--- src/rtl/wfs_pkg.sv ---
// wfs_pkg: shared types for the word fetch sequencer.
// Fixed state encoding and wait-state counter width.
package wfs_pkg;

  typedef enum logic [1:0] {
    IDLE = 2'd0,
    LO   = 2'd1,
    HI   = 2'd2,
    FIN  = 2'd3
  } wfs_state_t;

  localparam int CNT_W = 4;

endpackage

--- src/rtl/word_fetch_sequencer_counter.sv ---
// wait_state_counter: per-byte wait-state down counter.
// Load has priority, decrement saturates at zero.
module wait_state_counter
  import wfs_pkg::*;
(
  input  logic             clk,
  input  logic             reset_n,
  input  logic             load,
  input  logic [CNT_W-1:0] load_val,
  input  logic             dec,
  output logic [CNT_W-1:0] cnt,
  output logic             zero
);

  // load, count down while nonzero, else hold
  always_ff @(posedge clk or negedge reset_n) begin
    if (!reset_n) begin
      cnt <= '0;
    end else if (load) begin
      cnt <= load_val;
    end else if (dec && (cnt != '0)) begin
      cnt <= cnt - 1'b1;
    end
  end

  assign zero = (cnt == '0);

endmodule

--- src/rtl/word_fetch_sequencer.sv ---
// word_fetch_sequencer: two byte reads -> one 16-bit word.
// Optional bus stall input under WFS_BUS_WAIT_EN.
module word_fetch_sequencer
  import wfs_pkg::*;
#(
  parameter int ADDR_W      = 16,
  parameter int WAIT_STATES = 2
) (
  input  logic              clk,
  input  logic              reset_n,
  input  logic              start,
  input  logic              abort,
  input  logic [ADDR_W-1:0] addr,
`ifdef WFS_BUS_WAIT_EN
  input  logic              bus_wait,
`endif
  output logic              busy,
  output logic              done,
  output logic              bus_rd,
  output logic [ADDR_W:0]   byte_addr,
  output logic              en0,
  output logic              en1,
  output logic              ld,
  output logic              clr
);

  localparam logic [CNT_W-1:0] WS = CNT_W'(WAIT_STATES);

  wfs_state_t        state_q;
  wfs_state_t        state_d;
  logic [ADDR_W-1:0] addr_q;
  logic [ADDR_W-1:0] addr_d;
  logic              sel_q;
  logic              sel_d;
  logic              busy_d;
  logic              done_d;
  logic              rd_d;
  logic              en0_d;
  logic              en1_d;
  logic              ld_d;
  logic              clr_d;
  logic              cnt_load;
  logic              cnt_dec;
  logic [CNT_W-1:0]  cnt;
  logic              zero;
  logic              ready;

`ifdef WFS_BUS_WAIT_EN
  assign ready = ~bus_wait;
`else
  assign ready = 1'b1;
`endif

  wait_state_counter u_cnt (
    .clk      (clk),
    .reset_n  (reset_n),
    .load     (cnt_load),
    .load_val (WS),
    .dec      (cnt_dec),
    .cnt      (cnt),
    .zero     (zero)
  );

  // state, latched address and registered outputs
  always_ff @(posedge clk or negedge reset_n) begin
    if (!reset_n) begin
      state_q <= IDLE;
      addr_q  <= '0;
      sel_q   <= 1'b0;
      busy    <= 1'b0;
      done    <= 1'b0;
      bus_rd  <= 1'b0;
      en0     <= 1'b0;
      en1     <= 1'b0;
      ld      <= 1'b0;
      clr     <= 1'b0;
    end else begin
      state_q <= state_d;
      addr_q  <= addr_d;
      sel_q   <= sel_d;
      busy    <= busy_d;
      done    <= done_d;
      bus_rd  <= rd_d;
      en0     <= en0_d;
      en1     <= en1_d;
      ld      <= ld_d;
      clr     <= clr_d;
    end
  end

  // next state; strobes are set one cycle ahead so they register
  always_comb begin
    state_d  = state_q;
    addr_d   = addr_q;
    sel_d    = sel_q;
    cnt_load = 1'b0;
    cnt_dec  = 1'b0;
    busy_d   = 1'b0;
    done_d   = 1'b0;
    rd_d     = 1'b0;
    en0_d    = 1'b0;
    en1_d    = 1'b0;
    ld_d     = 1'b0;
    clr_d    = 1'b0;
    if (abort) begin
      state_d = IDLE;
      clr_d   = 1'b1;
    end else begin
      unique case (state_q)
        IDLE: begin
          if (start) begin
            state_d  = LO;
            addr_d   = addr;
            sel_d    = 1'b0;
            cnt_load = 1'b1;
            busy_d   = 1'b1;
            rd_d     = 1'b1;
            en0_d    = (WS == '0) && ready;
          end
        end
        LO: begin
          busy_d = 1'b1;
          rd_d   = 1'b1;
          if (!zero) begin
            cnt_dec = 1'b1;
            en0_d   = (cnt == CNT_W'(1)) && ready;
          end else if (en0) begin
            state_d  = HI;
            sel_d    = 1'b1;
            cnt_load = 1'b1;
            en1_d    = (WS == '0) && ready;
            ld_d     = (WS == '0) && ready;
          end else begin
            en0_d = ready;
          end
        end
        HI: begin
          busy_d = 1'b1;
          rd_d   = 1'b1;
          if (!zero) begin
            cnt_dec = 1'b1;
            en1_d   = (cnt == CNT_W'(1)) && ready;
            ld_d    = (cnt == CNT_W'(1)) && ready;
          end else if (en1) begin
            state_d = FIN;
            done_d  = 1'b1;
            busy_d  = 1'b0;
            rd_d    = 1'b0;
          end else begin
            en1_d = ready;
            ld_d  = ready;
          end
        end
        FIN: begin
          state_d = IDLE;
        end
        default: begin
          state_d = IDLE;
        end
      endcase
    end
  end

  assign byte_addr = {addr_q, sel_q};

endmodule

--- config.mk ---
export PLATFORM = asap7
export DESIGN_NAME = word_fetch_sequencer
export DESIGN_NICKNAME = d
export VERILOG_FILES = /design/src/rtl/wfs_pkg.sv /design/src/rtl/word_fetch_sequencer_counter.sv /design/src/rtl/word_fetch_sequencer.sv
export SDC_FILE = /design/constraint.sdc
export NUM_CORES = 1
export LEC_CHECK = 0
export ABC_AREA = 1
export BUFFER_PORTS_ARGS = -buffer_cell BUFx2_ASAP7_75t_R
export CAP_MARGIN = 20
export CELL_PAD_IN_SITES_DETAIL_PLACEMENT = 0
export CELL_PAD_IN_SITES_GLOBAL_PLACEMENT = 1
export CORE_MARGIN = 2
export CORE_UTILIZATION = 38
export CORNER = TC
export CTS_CLUSTER_DIAMETER = 8
export DETAILED_ROUTE_END_ITERATION = 10
export PLACE_DENSITY = 0.78
export SLEW_MARGIN = 15
export SYNTH_ARGS = -nofsm -noshare
export SYNTH_HDL_FRONTEND = slang
export SYNTH_SLANG_ARGS = --single-unit
--- constraint.sdc ---
# times in ps, capacitances in fF
create_clock -name clk -period 230 [get_ports clk]
set_clock_uncertainty 15 [all_clocks]
set_input_delay 23 -clock clk [delete_from_list [all_inputs] [get_ports clk]]
set_output_delay 23 -clock clk [all_outputs]
set_load 1 [all_outputs]
==> metrics, run 1 <==
Max-Cap Viols 0; Die Footprint 132 um^2; Syn Inst Count 149; area of the mapped netlist 21.3 um^2; # fillers 301; final worst slack -6.41 ps; DRC viols 0; Synth cell types 22; All-Layer GR Usage 4.50%; largest net degree at the start of global routing 29; initial drt markers 33; Post-Syn Area per Cell 0.143 um^2; gpl congestion 0.544; power after layout 0.708 mW; final net count 300; Antenna Diode Count 0; fin crit share 103%; FF+latch count, synth 28; status finished with violations; P_leak 23.2 nW; IO buf count 43; failing checks negative setup slack; R2R cell count 6; TritonRoute pass-1 iters 2; first-pass GRT wire length 790 um; share of layout cells above drive strength 1 53.8%; core area 53.9 um^2; CP Capture Type register; Sink Count 28; vias in the first global route 1599; fin. max-slew vios 0; Clk Latency, worst-skew pair 52 ps; M2 wire length 165 um; M4 wire length 32 um; FF+latch area 10.6 um^2; crit path time final 236 ps; worst min path class in2async; detailed-route via count 1664; Max Freq 4.23 GHz; sequential cell area fraction in the yosys report 49.8%; Worst Path Max Fanout 5; CTS tree done; DRT antenna net count 0; CP startpoint kind register; Clock Path Buffers 2; Final Hold Viols 0; gr ovfl total 0; area occupied by multi-input gates 9.19 um^2; Slew HR 62.1%; Power Dens Cells 21700 nW/um^2; Initial Util 39.5%; CTS clock-pin slew for the worst setup and hold paths 47 ps; Tightest Pin Transition 121 ps; Synth-to-Final Area Change 53.0%; Crit Path Category reg2reg; die width 11.5 um; maximum vdd ir drop 3.63 mV; WL per Instance 1.42 um; # H-tree levels 1; Root Buffer BUFx2; M3 wire length 245 um; Die H 11.5 um; total CTS buffers 3; RSZ-0062 raised after global routing yes; wirelength, routed 473 um; Post-DP HPWL 345 um; Placed Area 27.9 um^2; average vias per placed instance 5.00; setup violators final 19; row cnt 27; Ports 44; critical path data arrival time 262 ps; YS warnings 1; WP data required 255 ps; final instance area 32.6 um^2
routing by layer:
layer	global-route usage [%]	part of all wire, %	vias up
M1	-	-	682
M2	9.33	35	879
M3	9.16	52	74
M4	1.10	6.8	29
M5	2.27	6.6	0
M6	0	0	0
M7	0	0	-
final cells by class:
type | count | area share (%)
clock buffer | 3 | 0.671
sequential | 28 | 32.6
inverter | 30 | 4.34
clock inverter | 1 | 0.224
tie | 28 | 3.76
tap | 54 | 4.83
multi-input combinational | 82 | 28.2
timing repair buffer | 107 | 25.4
registers in the layout, indices dropped and copies added (netlist names):
signal / count
addr_q: 16
bus_rd: 1
clr: 1
done: 1
en0: 1
ld: 1
sel_q: 1
state_q: 2
u_cnt.cnt: 4
final timing paths:
kind | startpoint | end | slack (ps)
hold reg to reg | addr_q[1] | addr_q[1] | 52
setup reg to reg | state_q[1] | u_cnt.cnt[1] | -6
setup / recovery | state_q[1] | u_cnt.cnt[1] | -6
max in group asynchronous | reset_n | u_cnt.cnt[2] | 170
hold / removal | reset_n | u_cnt.cnt[1] | 0.4
min in group clk | addr[4] | addr_q[4] | 2
synth_stat cells:
| library cell | count | area share [%] |
|---|---|---|
| OA211x2 | 2 | 1.1 |
| NAND3x2 | 1 | 1.4 |
| OR3x1 | 1 | 0.41 |
| INVx1 | 28 | 5.7 |
| DFFASRHQNx1 | 28 | 50 |
| BUFx6f | 2 | 1.4 |
| NOR2x1 | 9 | 3.7 |
| INVx3 | 1 | 0.34 |
| OA21x2 | 20 | 9.6 |
| AOI21x1 | 5 | 2.7 |
| NAND2x1 | 28 | 11 |
| BUFx3 | 3 | 1.2 |
| TIEHIx1 | 1 | 0.21 |
| INVx5 | 1 | 0.48 |
| AND3x1 | 1 | 0.41 |
| AND2x2 | 2 | 0.82 |
| NOR2x2 | 1 | 0.68 |
| BUFx2 | 3 | 1.0 |
| NOR3x1 | 2 | 1.5 |
| OAI21x1 | 6 | 3.3 |
| AO21x1 | 1 | 0.41 |
| NAND3x1 | 3 | 2.3 |
where the power goes:
part | switching, mW | internal (mW) | leakage (nW) | total (mW)
sequential | 0.0477 | 0.215 | 4.97 | 0.263
combinational | 0.187 | 0.198 | 18.0 | 0.385
clock | 0.0444 | 0.0156 | 0.281 | 0.0600
total | 0.279 | 0.429 | 23.2 | 0.708
per-stage QoR:
step                      hold WS (ps)  TNS, ps  cells  setup slack, ps  util [%]
after floorplan                  -13.2    -35.7    176            -10.2         -
after global placement            28.2    -10.6    276            -3.29      51.8
after detailed placement          27.9    -18.6    276            -6.13      51.8
after CTS                       0.0991    -42.4    333            -7.29      59.8
after global routing             0.439     -260    333            -16.3      60.4
final                            0.403    -67.9    333            -6.41      60.4
what timing repair did:
item | CTS | global route
hold endpoints to repair | 49 | 0
resized for setup | 6 | 6
cloned | 1 | 0
pin swaps | 0 | 2
setup buffers | 1 | 0
hold buffers | 51 | 0
setup endpoints to repair | 19 | 23
kinds of logic after synthesis:
group / count (synthesis) / share of synthesized area [%]
simple gates: 48 / 22.7
buf+inv: 38 / 10.2
compound gates: 34 / 17.1
flops: 28 / 49.8
other cells: 1 / 0.205
layout by cell type, fill, tap and decap left out:
| cell | netlist | layout |
|---|---|---|
| AND2x2 | 2 | 2 |
| AND3x1 | 1 | 1 |
| AO21x1 | 1 | 1 |
| AOI21x1 | 5 | 5 |
| BUFx2 | 3 | 97 |
| BUFx3 | 3 | 8 |
| BUFx6f | 2 | 5 |
| DFFASRHQNx1 | 28 | 28 |
| INVx1 | 28 | 28 |
| INVx3 | 1 | 1 |
| INVx4 | 0 | 1 |
| INVx5 | 1 | 1 |
| NAND2x1 | 28 | 19 |
| NAND2x2 | 0 | 9 |
| NAND3x1 | 3 | 3 |
| NAND3x2 | 1 | 1 |
| NOR2x1 | 9 | 8 |
| NOR2x2 | 1 | 2 |
| NOR3x1 | 2 | 1 |
| NOR3x2 | 0 | 1 |
| OA211x2 | 2 | 2 |
| OA21x2 | 20 | 20 |
| OAI21x1 | 6 | 6 |
| OR3x1 | 1 | 1 |
| TIEHIx1 | 1 | 28 |
worst max-delay path, cell delays in order (launching register included):
cell	delay, ps
DFFASRHQNx1	83
BUFx3	37
NOR3x2	17
OAI21x1	26
NOR2x1	19
NOR2x1	14
NAND2x1	14
Note: power is estimated with default switching activity, not from simulation.
==> inputs of run 2 (changes only) <==
CELL_PAD_IN_SITES_DETAIL_PLACEMENT = unset   (was 0)
CELL_PAD_IN_SITES_GLOBAL_PLACEMENT = unset   (was 1)
CORE_UTILIZATION = 48   (was 38)
PLACE_DENSITY = 0.77   (was 0.78)
==> run 2 against run 1 <==
Effect of this change:
- the flow still finishes with violations (negative setup slack)
- non-clock buffer count is 3 lower
- sequential cell count stayed put
- combinational power is 2% higher
- critical endpoint is now addr_q[15]
- largest power group unchanged
==> metrics, run 2 (synthesized netlist as in run 1, its figures left out) <==
Synth-to-Final Area Change 50.9% (was 53.0%); failing checks negative setup slack (unchanged); critical path data arrival time 262 ps (about the same); worst hold path depth 4; Sink Count 28 (unchanged); Die Footprint 114 um^2 (was 132 um^2); average vias per placed instance 5.20 (was 5.00); Final Hold Viols 0 (unchanged); status finished with violations (unchanged); Clk Latency, worst-skew pair 52 ps (about the same); CP Capture Type register (unchanged); die width 10.7 um (was 11.5 um); WP data required 253 ps (was 255 ps); power after layout 0.711 mW (was 0.708 mW); Ports 44 (unchanged); reg2reg end addr_q[15] (was u_cnt.cnt[1]); core area 42.7 um^2 (was 53.9 um^2); P_leak 23.0 nW (was 23.2 nW); most common cell after layout, fill and taps aside BUFx2 (unchanged); share of layout cells above drive strength 1 52.5% (was 53.8%); All-Layer GR Usage 4.93% (was 4.50%); WL per Instance 1.40 um (was 1.42 um); DRC viols 0 (unchanged); Initial Util 49.9% (was 39.5%); fin crit share 104% (was 103%); Max Freq 4.19 GHz (was 4.23 GHz); final core utilization 75.3% (was 60.4%); initial drt markers 13 (was 33); gr ovfl total 0 (unchanged); largest net degree at the start of global routing 29 (unchanged); Antenna Diode Count 0 (unchanged); Tightest Pin Transition 123 ps (was 121 ps); detailed-route via count 1684 (was 1664); vias in the first global route 1577 (was 1599); Crit Path Category reg2reg (unchanged); TritonRoute pass-1 iters 2 (unchanged); Worst Path Max Fanout 16 (was 5); R2R cell count 5 (was 6); Power Dens Cells 22100 nW/um^2 (was 21700 nW/um^2); Post-DP HPWL 336 um (was 345 um); Die H 10.7 um (was 11.5 um); IO buf count 43 (unchanged); final worst slack -8.67 ps (was -6.41 ps); wirelength, routed 453 um (was 473 um); Regs by FF count addr_q (16), u_cnt.cnt (4), state_q (2) (unchanged); most frequent cells in the layout 90 x BUFx2, 28 x DFFASRHQNx1, 28 x TIEHIx1, 27 x INVx1, 23 x NAND2x1 (was 97 x BUFx2, 28 x INVx1, 28 x DFFASRHQNx1, 28 x TIEHIx1, 20 x OA21x2); largest reg by FF count addr_q (unchanged); crit path launch state_q[1] (unchanged); Clock Path Buffers 2 (unchanged); crit path time final 239 ps (was 236 ps); # H-tree levels 1 (unchanged); setup violators final 20 (was 19); crit path to addr_q[15] (was u_cnt.cnt[1]); RSZ-0062 raised after global routing yes (unchanged); gpl congestion 0.500 (was 0.544); row cnt 24 (was 27); RR Startpoint state_q[1] (unchanged); DRT antenna net count 0 (unchanged); worst min path class in2reg (was in2async); total CTS buffers 3 (unchanged); first-pass GRT wire length 727 um (was 790 um); CP startpoint kind register (unchanged); CTS clock-pin slew for the worst setup and hold paths 48 ps (was 47 ps); CTS tree done (unchanged); R2R setup slack -9 ps (was -6 ps); fin. max-slew vios 0 (unchanged); max reg flops 16 (unchanged); Slew HR 61.5% (was 62.1%); Root Buffer BUFx2 (unchanged); Max-Cap Viols 0 (unchanged); final net count 297 (was 300); maximum vdd ir drop 4.76 mV (was 3.63 mV)
==> run 2: stage by stage <==
step	area, um^2	worst slack [ps]	instances	setup TNS, ps	hold WS (ps)
final	32.1	-8.67	324	-83.2	2.06
after CTS	31.1	-5.38	314	-50.9	0.199
after detailed placement	27.8	-2.59	271	-16.5	27.9
after global placement	27.8	-5.84	271	-7.61	28.2
after global routing	32.1	-13.4	324	-213	0.106
after floorplan	22.8	-10.2	176	-35.7	-13.2
==> run 2: cell type report <==
cell class                      instances  area (um^2)
Inverter                               30         1.46
Tie cell                               28         1.22
Timing Repair Buffer                  104         8.06
Sequential cell                        28         10.6
Multi-Input combinational cell         82         9.08
Clock buffer                            3        0.219
Tap cell                               48         1.40
Fill cell                             215         10.6
Clock inverter                          1       0.0729
==> run 2: how the worst min path moves through the flow <==
stage                       start   endpoint  slack [ps]
after floorplan           reset_n  addr_q[0]         -13
after global placement      abort        clr          28
after detailed placement    abort        clr          28
after CTS                 addr[5]  addr_q[5]         0.2
after global routing      addr[6]  addr_q[6]         0.1
final                     addr[2]  addr_q[2]           2
==> run 2: critical path, cell delays in order (launching register included) <==
cell,delay (ps)
DFFASRHQNx1,86
INVx5,17
NOR2x2,19
NAND3x2,26
BUFx6f,30
OA21x2,26
==> run 2: what timing repair did <==
item                       CTS  global route
pin swaps                    1             4
setup buffers                1             3
gates resized for setup      4             6
hold buffers                38             7
hold endpoints to repair    51             7
setup endpoints to repair   18            23
==> run 2: power breakdown <==
group	internal [mW]	switching, mW
combinational	0.201	0.191
sequential	0.215	0.0433
clock	0.0156	0.0441
==> run 2: layer usage <==
| metal | part of all wire, % | global-route usage [%] | up-vias | wire length [um] |
|---|---|---|---|---|
| M2 | 38 | 10.7 | 904 | 174 |
| M6 | 0 | 0 | 0 | 0 |
| M5 | 4.9 | 2.06 | 0 | 22 |
| M3 | 49 | 9.81 | 80 | 224 |
| M7 | 0 | 0 | - | 0 |
| M4 | 7.3 | 1.40 | 26 | 33 |
| M1 | - | - | 674 | - |
